### src/rtl/tgl_handshake_rx_if.sv
// Toggle-handshake receiver bus: remote toggle request/acknowledge plus the
// local valid/ready event port, error flag and accepted-event counter.
interface tgl_handshake_rx_if #(
  parameter int unsigned CNT_W = 8
);
  logic             req_tgl;
  logic             ack_tgl;
  logic             evt_valid;
  logic             evt_ready;
  logic             clr_err;
  logic             proto_err;
  logic [CNT_W-1:0] evt_count;

  // Sender/consumer side: drives request, ready and error clear.
  modport master (
    output req_tgl,
    output evt_ready,
    output clr_err,
    input  ack_tgl,
    input  evt_valid,
    input  proto_err,
    input  evt_count
  );

  // Receiver side: the tgl_handshake_rx block.
  modport slave (
    input  req_tgl,
    input  evt_ready,
    input  clr_err,
    output ack_tgl,
    output evt_valid,
    output proto_err,
    output evt_count
  );
endinterface

### src/rtl/tgl_handshake_rx.sv
// Receiving end of a two-phase toggle handshake. The asynchronous req_tgl is
// synchronised, each toggle becomes one pending event on a valid/ready port,
// and every accept toggles ack_tgl back to the sender.
// Optional feature macro: TGL_EVT_COUNT_EN enables the accepted-event counter;
// without it evt_count is tied to zero.
module tgl_handshake_rx #(
  parameter int unsigned SYNC_STAGES = 2,
  parameter int unsigned CNT_W       = 8
) (
  input logic               Clk,
  input logic               rst,
  tgl_handshake_rx_if.slave hs
);

  typedef enum logic {
    IDLE = 1'b0,
    PEND = 1'b1
  } state_e;

  state_e                 state_q;
  state_e                 state_d;
  logic [SYNC_STAGES-1:0] sync_q;
  logic                   req_s;
  logic                   req_dly_q;
  logic                   tgl_det;
  logic                   pend;
  logic                   accept;
  logic                   viol;
  logic                   ack_q;
  logic                   ack_d;
  logic                   err_q;
  logic                   err_d;

  // Synchroniser chain and one-cycle delay for toggle detection.
  always_ff @(posedge Clk or negedge rst) begin
    if (!rst) begin
      sync_q    <= '0;
      req_dly_q <= 1'b0;
    end else begin
      sync_q    <= {sync_q[SYNC_STAGES-2:0], hs.req_tgl};
      req_dly_q <= req_s;
    end
  end

  assign req_s   = sync_q[SYNC_STAGES-1];
  assign tgl_det = req_s ^ req_dly_q;

  // FSM state register.
  always_ff @(posedge Clk or negedge rst) begin
    if (!rst) begin
      state_q <= IDLE;
    end else begin
      state_q <= state_d;
    end
  end

  // FSM next state: a toggle arriving on the accept cycle keeps the event pending.
  always_comb begin
    state_d = state_q;
    case (state_q)
      IDLE:    if (tgl_det) state_d = PEND;
      PEND:    if (accept && !tgl_det) state_d = IDLE;
      default: state_d = IDLE;
    endcase
  end

  // FSM outputs: accept/violation decode and next values of the flag registers.
  always_comb begin
    pend   = (state_q == PEND);
    accept = pend & hs.evt_ready;
    viol   = pend & ~hs.evt_ready & tgl_det;
    ack_d  = ack_q ^ accept;
    err_d  = viol | (err_q & ~hs.clr_err);
  end

  // Acknowledge toggle and sticky protocol error; a new violation beats clr_err.
  always_ff @(posedge Clk or negedge rst) begin
    if (!rst) begin
      ack_q <= 1'b0;
      err_q <= 1'b0;
    end else begin
      ack_q <= ack_d;
      err_q <= err_d;
    end
  end

  assign hs.evt_valid = pend;
  assign hs.ack_tgl   = ack_q;
  assign hs.proto_err = err_q;

`ifdef TGL_EVT_COUNT_EN
  logic [CNT_W-1:0] cnt_q;
  logic [CNT_W-1:0] cnt_d;

  // Accepted-event counter, wraps modulo 2^CNT_W.
  always_comb begin
    cnt_d = cnt_q;
    if (accept) cnt_d = cnt_q + CNT_W'(1);
  end

  // Counter register.
  always_ff @(posedge Clk or negedge rst) begin
    if (!rst) begin
      cnt_q <= '0;
    end else begin
      cnt_q <= cnt_d;
    end
  end

  assign hs.evt_count = cnt_q;
`else
  assign hs.evt_count = '0;
`endif

endmodule

### src/flat_wrapper.sv
// flat-port wrapper written by rule: the top's interface ports become plain ports
module tgl_handshake_rx_flat 
#(
  parameter int unsigned SYNC_STAGES = 2,
  parameter int unsigned CNT_W       = 8
)
  (Clk, rst, hs_req_tgl, hs_evt_ready, hs_clr_err, hs_ack_tgl, hs_evt_valid, hs_proto_err, hs_evt_count);
  tgl_handshake_rx_if #(.CNT_W(CNT_W)) hs_i ();
  input logic Clk;
  input logic rst;
  input wire logic [$bits(hs_i.req_tgl)-1:0] hs_req_tgl;
  input wire logic [$bits(hs_i.evt_ready)-1:0] hs_evt_ready;
  input wire logic [$bits(hs_i.clr_err)-1:0] hs_clr_err;
  output wire logic [$bits(hs_i.ack_tgl)-1:0] hs_ack_tgl;
  output wire logic [$bits(hs_i.evt_valid)-1:0] hs_evt_valid;
  output wire logic [$bits(hs_i.proto_err)-1:0] hs_proto_err;
  output wire logic [$bits(hs_i.evt_count)-1:0] hs_evt_count;
  assign hs_i.req_tgl = hs_req_tgl;
  assign hs_i.evt_ready = hs_evt_ready;
  assign hs_i.clr_err = hs_clr_err;
  assign hs_ack_tgl = hs_i.ack_tgl;
  assign hs_evt_valid = hs_i.evt_valid;
  assign hs_proto_err = hs_i.proto_err;
  assign hs_evt_count = hs_i.evt_count;
  tgl_handshake_rx #(.SYNC_STAGES(SYNC_STAGES), .CNT_W(CNT_W)) u_core (.Clk(Clk), .rst(rst), .hs(hs_i));
endmodule
### config.mk
export PLATFORM = ihp-sg13g2
export DESIGN_NAME = tgl_handshake_rx_flat
export DESIGN_NICKNAME = d
export VERILOG_FILES = /design/src/rtl/tgl_handshake_rx_if.sv /design/src/rtl/tgl_handshake_rx.sv /design/src/flat_wrapper.sv
export SDC_FILE = /design/constraint.sdc
export NUM_CORES = 1
export LEC_CHECK = 0
export BUFFER_PORTS_ARGS = -buffer_cell sg13g2_buf_2
export CAP_MARGIN = 15
export CORE_AREA = 18 18 81 84
export CTS_BUF_LIST = sg13g2_buf_16
export DETAILED_ROUTE_END_ITERATION = 16
export DIE_AREA = 0 0 99 102
export PLACE_DENSITY = 0.3
export SYNTH_ARGS = -nofsm -noshare
export SYNTH_HDL_FRONTEND = slang
export SYNTH_SLANG_ARGS = --single-unit
### constraint.sdc
create_clock -name Clk -period 0.8 [get_ports Clk]
set_clock_uncertainty 0.2 [all_clocks]
set_input_delay 0.04 -clock Clk [delete_from_list [all_inputs] [get_ports Clk]]
set_output_delay 0.04 -clock Clk [all_outputs]
set_load 0.05 [all_outputs]
# Word-level counts from Yosys, hierarchy flattened
# Index checks and enable logic that the tools add are counted.
# W data, S select, Z words.
# totals
latch_bits,0
memories,0
input_bits,5
rom_bits,0
ff_bits,6
elab_cells,20
output_inout_bits,11
ramBits,0
# classes
magnitude_cmp,0
muxes,3
reduce_logical,2
div,0
eq_ne,0
add_sub_neg,0
n_shift,0
multipliers,0
bitwise_logic,10
# ops
cell,n
$and A1 B1 Y1,4
$not A1 Y1,3
$mux W1,2
$pmux W1 S2,1
$xor A1 B1 Y1,2
$logic_and A1 B1 Y1,1
$logic_not A1 Y1,1
$or A1 B1 Y1,1

# Depth between registers and ports, before layout
# Gate-level depths: netlist (run 1).
# logic_depth
ltp_word,5
depth_mapped,2
ltp_nobuf,2

# Worst setup path after synthesis (run 1)
# OpenSTA, ideal clock, no wires.
# synth_timing
kind,register to register
start,register u_core.state_q (netlist: u_core.hs.evt_valid)
end,register u_core.ack_q (netlist: u_core.hs.ack_tgl)
t_required_ns,0.471
stages_incl_launch_ff,3
t_arrival_ns,0.501
path_slack_ns,-0.030
period_less_slack_ns,0.830
n_path_buf,0
setup_time_ns,0.129
path_cell_list,dfrbpq_1 -> nand2_1 -> xnor2_1
# synth_via
elab_chain_cells,2
# synth_rtl
element,line_no,source
from (decl),tgl_handshake_rx.sv:20,state_e state_q;
from (signal assigned),tgl_handshake_rx.sv:53,state_q <= state_d;
$and A1 B1 Y1,tgl_handshake_rx.sv:70,accept = pend & hs.evt_ready;
$xor A1 B1 Y1,tgl_handshake_rx.sv:72,ack_d = ack_q ^ accept;
named net u_core.ack_d,tgl_handshake_rx.sv:30,logic ack_d;
to (signal assigned),tgl_handshake_rx.sv:82,ack_q <= ack_d;
to (decl),tgl_handshake_rx.sv:29,logic ack_q;
# The timed path passes the listed nets, and every way through them passes these cells.

==> impl_metrics.ini, run 1 <==
[placement]
dpl.cell_count = 28
hpwlAfterDp_um = 637
port_buffers = 7
gp_congestion = 0.461
post-place-ws_ps = 105

[clock_network]
clock_path_buffers = 2
root_buffer = buf_16
cts_sinks = 6
cts_hold_buf = 2
cts_tree = done
cts_buffers = 3
post-cts-setup-buffers = 0
cts.htree.levels = 1
clk_latency_ps = 120
clk_pin_slew_ps = 20
post_cts_resized = 0

[floorplanning]
taps = 0
die_y_um = 102
coreArea_um2 = 4010
io_pins = 16
row_count = 17
start_util = 0.107
die_w_um = 99
die-area_um2 = 10100

[worst_hold_path]
min_path_type = primary input to register
hold-path-cell-count = 3
hold_start = hs_clr_err

[power_and_ir_drop]
switchingPower_uw = 258
power_density_nw_per_um2 = 1980
p_sw_frac = 0.197
power.share.clock = 0.512
power_frac_comb = 0.127
p_int_uw = 1050
seq_power_share = 0.361
peakVddDrop_v = 0.00601
leakage_uw = 0.213

[sta]
fmax_mhz = 1370
hold_ws_ps = -82.5
fin_tns_setup_ps = 0
fin_ws_ps = 71.3
rsz0062_at_grt = no
worstMarginPinSlew_ps = 117
report.final.setup_viol = 0
fin_crit_sh = 0.911
final_max_slew_viol_count = 0
drv_fanout = 0
post-route-min-period_ps = 729
final-hold-violation-count = 4
slew_headroom = 0.954

[logic_synthesis]
synth_compound_area_frac = 0.0211
synthesis.area_um2 = 430
synth.distinct_cells = 7
synth_xor_area_frac = 0.0675
syn_area_per_cell_um2 = 19.5
yosys_register_bits = 6
synth.area.mux_share = 0
synth-simple-area-share = 0.0759
yosysWarningCount = 1
synth_comb_area_leader = buffers and inverters
ys_seq_area_frac = 0.684
syn_inst = 22

[routing]
wl_per_cell_um = 22.7
drc_errors = 0
via_per_inst = 3.71
vias = 126
antenna_left = 0
drtIter0Drc = 9
routed_wl_um = 772
dr.pass1.iters = 2

[cells_and_area]
nets = 40
mostFrequentLayoutCells = tielo, buf_2, dfrbpq_1
diodes = 0
layout_commonest_cell = tielo
instances_no_fill = 34
area_growth_pct = 54.0
drive_above_1_share = 0.324

[critical_path]
crit_fanout = 6
reg2reg_depth = 2
slowest_delay_ps = 340
cp.depth = 2
worstPathCellList = dlygate4sd3_1 > buf_2
arrival_ps = 500
reg2reg_from = u_core.sync_q[1]$_DFF_PN0_
crit_required_ps = 580
cp-start-kind = primary input
cp_slowest_cell = dlygate4sd3_1
path_buf_inv = 2
cp_top_family = buffers and inverters
crit_start = rst
worstSetupPathType = primary input to async pin
endpoint_kind = async pin

[run]
maxCapViolCount = 0

[grt]
grt_pass1_vias = 164
grt_first_pass_wirelength_um = 1130
globalRouteOverflowTotal = 0
antenna_found_initial = 0
grt_max_degree = 7
grtUsageTotal = 0.0130

[outcome]
status = finished with violations
failed_checks = hold timing
through the flow:
stage / hold WS, ps / util / instance area, um^2 / total power, uW
floorplan: -128 / - / 483 / 601
global placement: -68.8 / 0.122 / 488 / 638
detailed placement: -68.5 / 0.122 / 488 / 638
CTS: -86.4 / 0.165 / 662 / 1320
global route: -64.7 / 0.165 / 662 / 1350
finish: -82.5 / 0.165 / 662 / 1310
cell families after synthesis:
group,after synthesis
compound gates,1
xor+xnor,2
buf+inv,8
flops,6
other cells,1
simple gates,4
tightest hold or removal path, cell delays in order:
cell and delay [ps]:
buf_2 50, nand2b_1 70, o21ai_1 40
sequential cells by signal, indices dropped and copies added, names as in the netlist:
name                 flops
u_core.sync_q            2
u_core.hs.ack_tgl        1
u_core.hs.evt_valid      1
u_core.hs.proto_err      1
u_core.req_dly_q         1
layer usage:
layer | vias to the layer above | wire (um) | track usage
Metal5 | - | 0 | 0
Metal4 | 0 | 0 | 0
Metal3 | 0 | 368 | 0.0260
Metal2 | 45 | 404 | 0.0259
Metal1 | 81 | - | -
Yosys cell counts:
| cell type | n | area (um^2) |
|---|---|---|
| buf_1 | 8 | 58.1 |
| dfrbpq_1 | 6 | 294 |
| nand2_1 | 2 | 14.5 |
| nand2b_1 | 2 | 18.1 |
| o21ai_1 | 1 | 9.07 |
| tielo | 1 | 7.26 |
| xnor2_1 | 2 | 29.0 |
cell type report:
cell class	count	area (um^2)
Clock buffer	3	136
Clock inverter	1	5.44
Fill cell	294	3350
Multi-Input combinational cell	7	70.8
Sequential cell	6	296
Tie cell	8	58.1
Timing Repair Buffer	9	96.2
power groups by stage:
| stage | Sequential (uW) | Combinational (uW) | Clock, uW |
|---|---|---|---|
| after floorplan | 536 | 64.9 | 0 |
| after global placement | 475 | 163 | 0 |
| after detailed placement | 476 | 162 | 0 |
| after CTS | 474 | 168 | 677 |
| after global routing | 479 | 177 | 695 |
| final | 472 | 166 | 670 |
path summary, 6_finish.rpt:
path | to | slack [ps]
worst max-delay path | u_core.hs.proto_err$_DFF_PN0_ | 70
worst min-delay path | u_core.hs.proto_err$_DFF_PN0_ | -80
worst max register to register | u_core.hs.proto_err$_DFF_PN0_ | 100
worst min register to register | u_core.sync_q[1]$_DFF_PN0_ | -10
max in group Clk | u_core.hs.proto_err$_DFF_PN0_ | 100
min in group asynchronous | u_core.hs.ack_tgl$_DFF_PN0_ | 310
Power figures use the tool's default switching activity.
==> run 2, diff against run 1 <==
--- a/config.mk
+++ b/config.mk
@@ -7,11 +7,13 @@
 export LEC_CHECK = 0
 export BUFFER_PORTS_ARGS = -buffer_cell sg13g2_buf_2
 export CAP_MARGIN = 15
-export CORE_AREA = 18 18 81 84
+export CELL_PAD_IN_SITES_DETAIL_PLACEMENT = 1
+export CELL_PAD_IN_SITES_GLOBAL_PLACEMENT = 2
+export CORE_AREA = 25 25 88 91
 export CTS_BUF_LIST = sg13g2_buf_16
 export DETAILED_ROUTE_END_ITERATION = 16
-export DIE_AREA = 0 0 99 102
-export PLACE_DENSITY = 0.3
+export DIE_AREA = 0 0 113 116
+export PLACE_DENSITY = 0.37
 export SYNTH_ARGS = -nofsm -noshare
 export SYNTH_HDL_FRONTEND = slang
 export SYNTH_SLANG_ARGS = --single-unit
==> constraint.sdc (replaced) <==
create_clock -name Clk -period 0.8 [get_ports Clk]
set_clock_uncertainty 0.2 [all_clocks]
set_input_delay 0.04 -clock Clk [delete_from_list [all_inputs] [get_ports Clk]]
set_output_delay 0.04 -clock Clk [all_outputs]
set_load 0.005 [all_outputs]
==> run 2 against run 1 <==
Final area fell by 1.1%. Largest power group unchanged. Clock-buffer cell count did not move. The run still ends with hold timing unresolved. Largest cell class unchanged. Global-route usage fell by 0.13 points. Clock power fell by 1%. Via count rose by 2.4%.
==> impl_metrics.ini, run 2 (same netlist as run 1, synthesis figures left out) <==
[floorplanning]
die_y_um = 116
row_count = 17
die-area_um2 = 13100
taps = 0
start_util = 0.107
coreArea_um2 = 4010
die_w_um = 113
io_pins = 16

[sta]
drv_fanout = 0
final-hold-violation-count = 4
final_max_slew_viol_count = 0
fin_crit_sh = 0.912
hold_ws_ps = -85.4
fmax_mhz = 1370
slew_headroom = 0.963
rsz0062_at_grt = no
fin_ws_ps = 70.7
post-route-min-period_ps = 729
report.final.setup_viol = 0
worstMarginPinSlew_ps = 93.3
fin_tns_setup_ps = 0

[cells_and_area]
top_register = u_core.sync_q
drive_above_1_share = 0.303
nets = 40
n_fill_cell = 304
postLayoutCellArea_um2 = 655
largest_reg_flops = 2
area_growth_pct = 52.3
diodes = 0
mostFrequentLayoutCells = tielo, buf_2, dfrbpq_1
instances_no_fill = 33
layout_commonest_cell = tielo

[clock_network]
post_cts_resized = 0
clk_pin_slew_ps = 20
cts_sinks = 6
post-cts-setup-buffers = 0
clock_path_buffers = 2
cts.htree.levels = 1
root_buffer = buf_16
cts_hold_buf = 2
cts_tree = done
clk_latency_ps = 120
cts_buffers = 3

[grt]
antenna_found_initial = 0
grt_first_pass_wirelength_um = 1320
grt_pass1_vias = 168
grtUsageTotal = 0.0117
globalRouteOverflowTotal = 0
grt_max_degree = 7

[critical_path]
slowest_delay_ps = 350
crit_fanout = 6
crit_required_ps = 580
cp_top_family = buffers and inverters
endpoint_kind = async pin
path_buf_inv = 2
cp_slowest_cell = dlygate4sd3_1
cp-start-kind = primary input
worstSetupPathType = primary input to async pin
worstPathCellList = dlygate4sd3_1 > buf_2
arrival_ps = 510

[power_and_ir_drop]
power_density_nw_per_um2 = 1840
peakVddDrop_v = 0.00697
power_uw = 1210
leakage_uw = 0.212

[routing]
wl_per_cell_um = 27.8
drc_errors = 0
dr.pass1.iters = 2
routed_wl_um = 919
antenna_left = 0
via_per_inst = 3.91
drtIter0Drc = 9
vias = 129

[worst_hold_path]
min_path_type = primary input to register

[placement]
gp_congestion = 0.468
place_area_um2 = 486
post-place-ws_ps = 93.4
dpl.cell_count = 28
port_buffers = 7

[outcome]
status = finished with violations
failed_checks = hold timing

[run]
maxCapViolCount = 0
[run 2: layout make-up]
type,count,area [um^2],share of cell area
sequential,6,294,0.449
clock buffer,3,136,0.208
timing repair buffer,9,96.2,0.147
multi-input combinational,7,70.8,0.108
tie,8,58.1,0.0886
[run 2: worst paths after layout]
kind	slack [ps]	depth (start not counted)	startpoint	to
max	70	2	rst	u_core.hs.proto_err$_DFF_PN0_
min	-90	3	hs_clr_err	u_core.hs.proto_err$_DFF_PN0_
max reg2reg	90	2	u_core.sync_q[1]$_DFF_PN0_	u_core.hs.proto_err$_DFF_PN0_
min reg2reg	-10	0	u_core.sync_q[0]$_DFF_PN0_	u_core.sync_q[1]$_DFF_PN0_
max in group Clk	90	2	u_core.sync_q[1]$_DFF_PN0_	u_core.hs.proto_err$_DFF_PN0_
min in group asynchronous	310	2	rst	u_core.sync_q[0]$_DFF_PN0_
[run 2: power by group]
group | switching [uW] | total (uW) | internal (uW)
Clock | 116 | 660 | 544
Sequential | 15.9 | 472 | 456
Combinational | 31.3 | 75.1 | 43.8
[run 2: per-layer routing]
layer / wire [um] / global-route usage
Metal2: 550 / 0.0271
Metal5: 0 / 0
Metal3: 368 / 0.0204
Metal4: 0 / 0
[run 2: worst min-delay path: stages]
cell and delay [ps]:
buf_2 50, nand2b_1 60, o21ai_1 40
[run 2: stage by stage]
stage               hold slack [ps]   util
CTS                           -88.1  0.163
global route                  -59.1  0.163
detailed placement            -67.6  0.121
floorplan                      -128      -
finish                        -85.4  0.163
global placement              -66.7  0.121
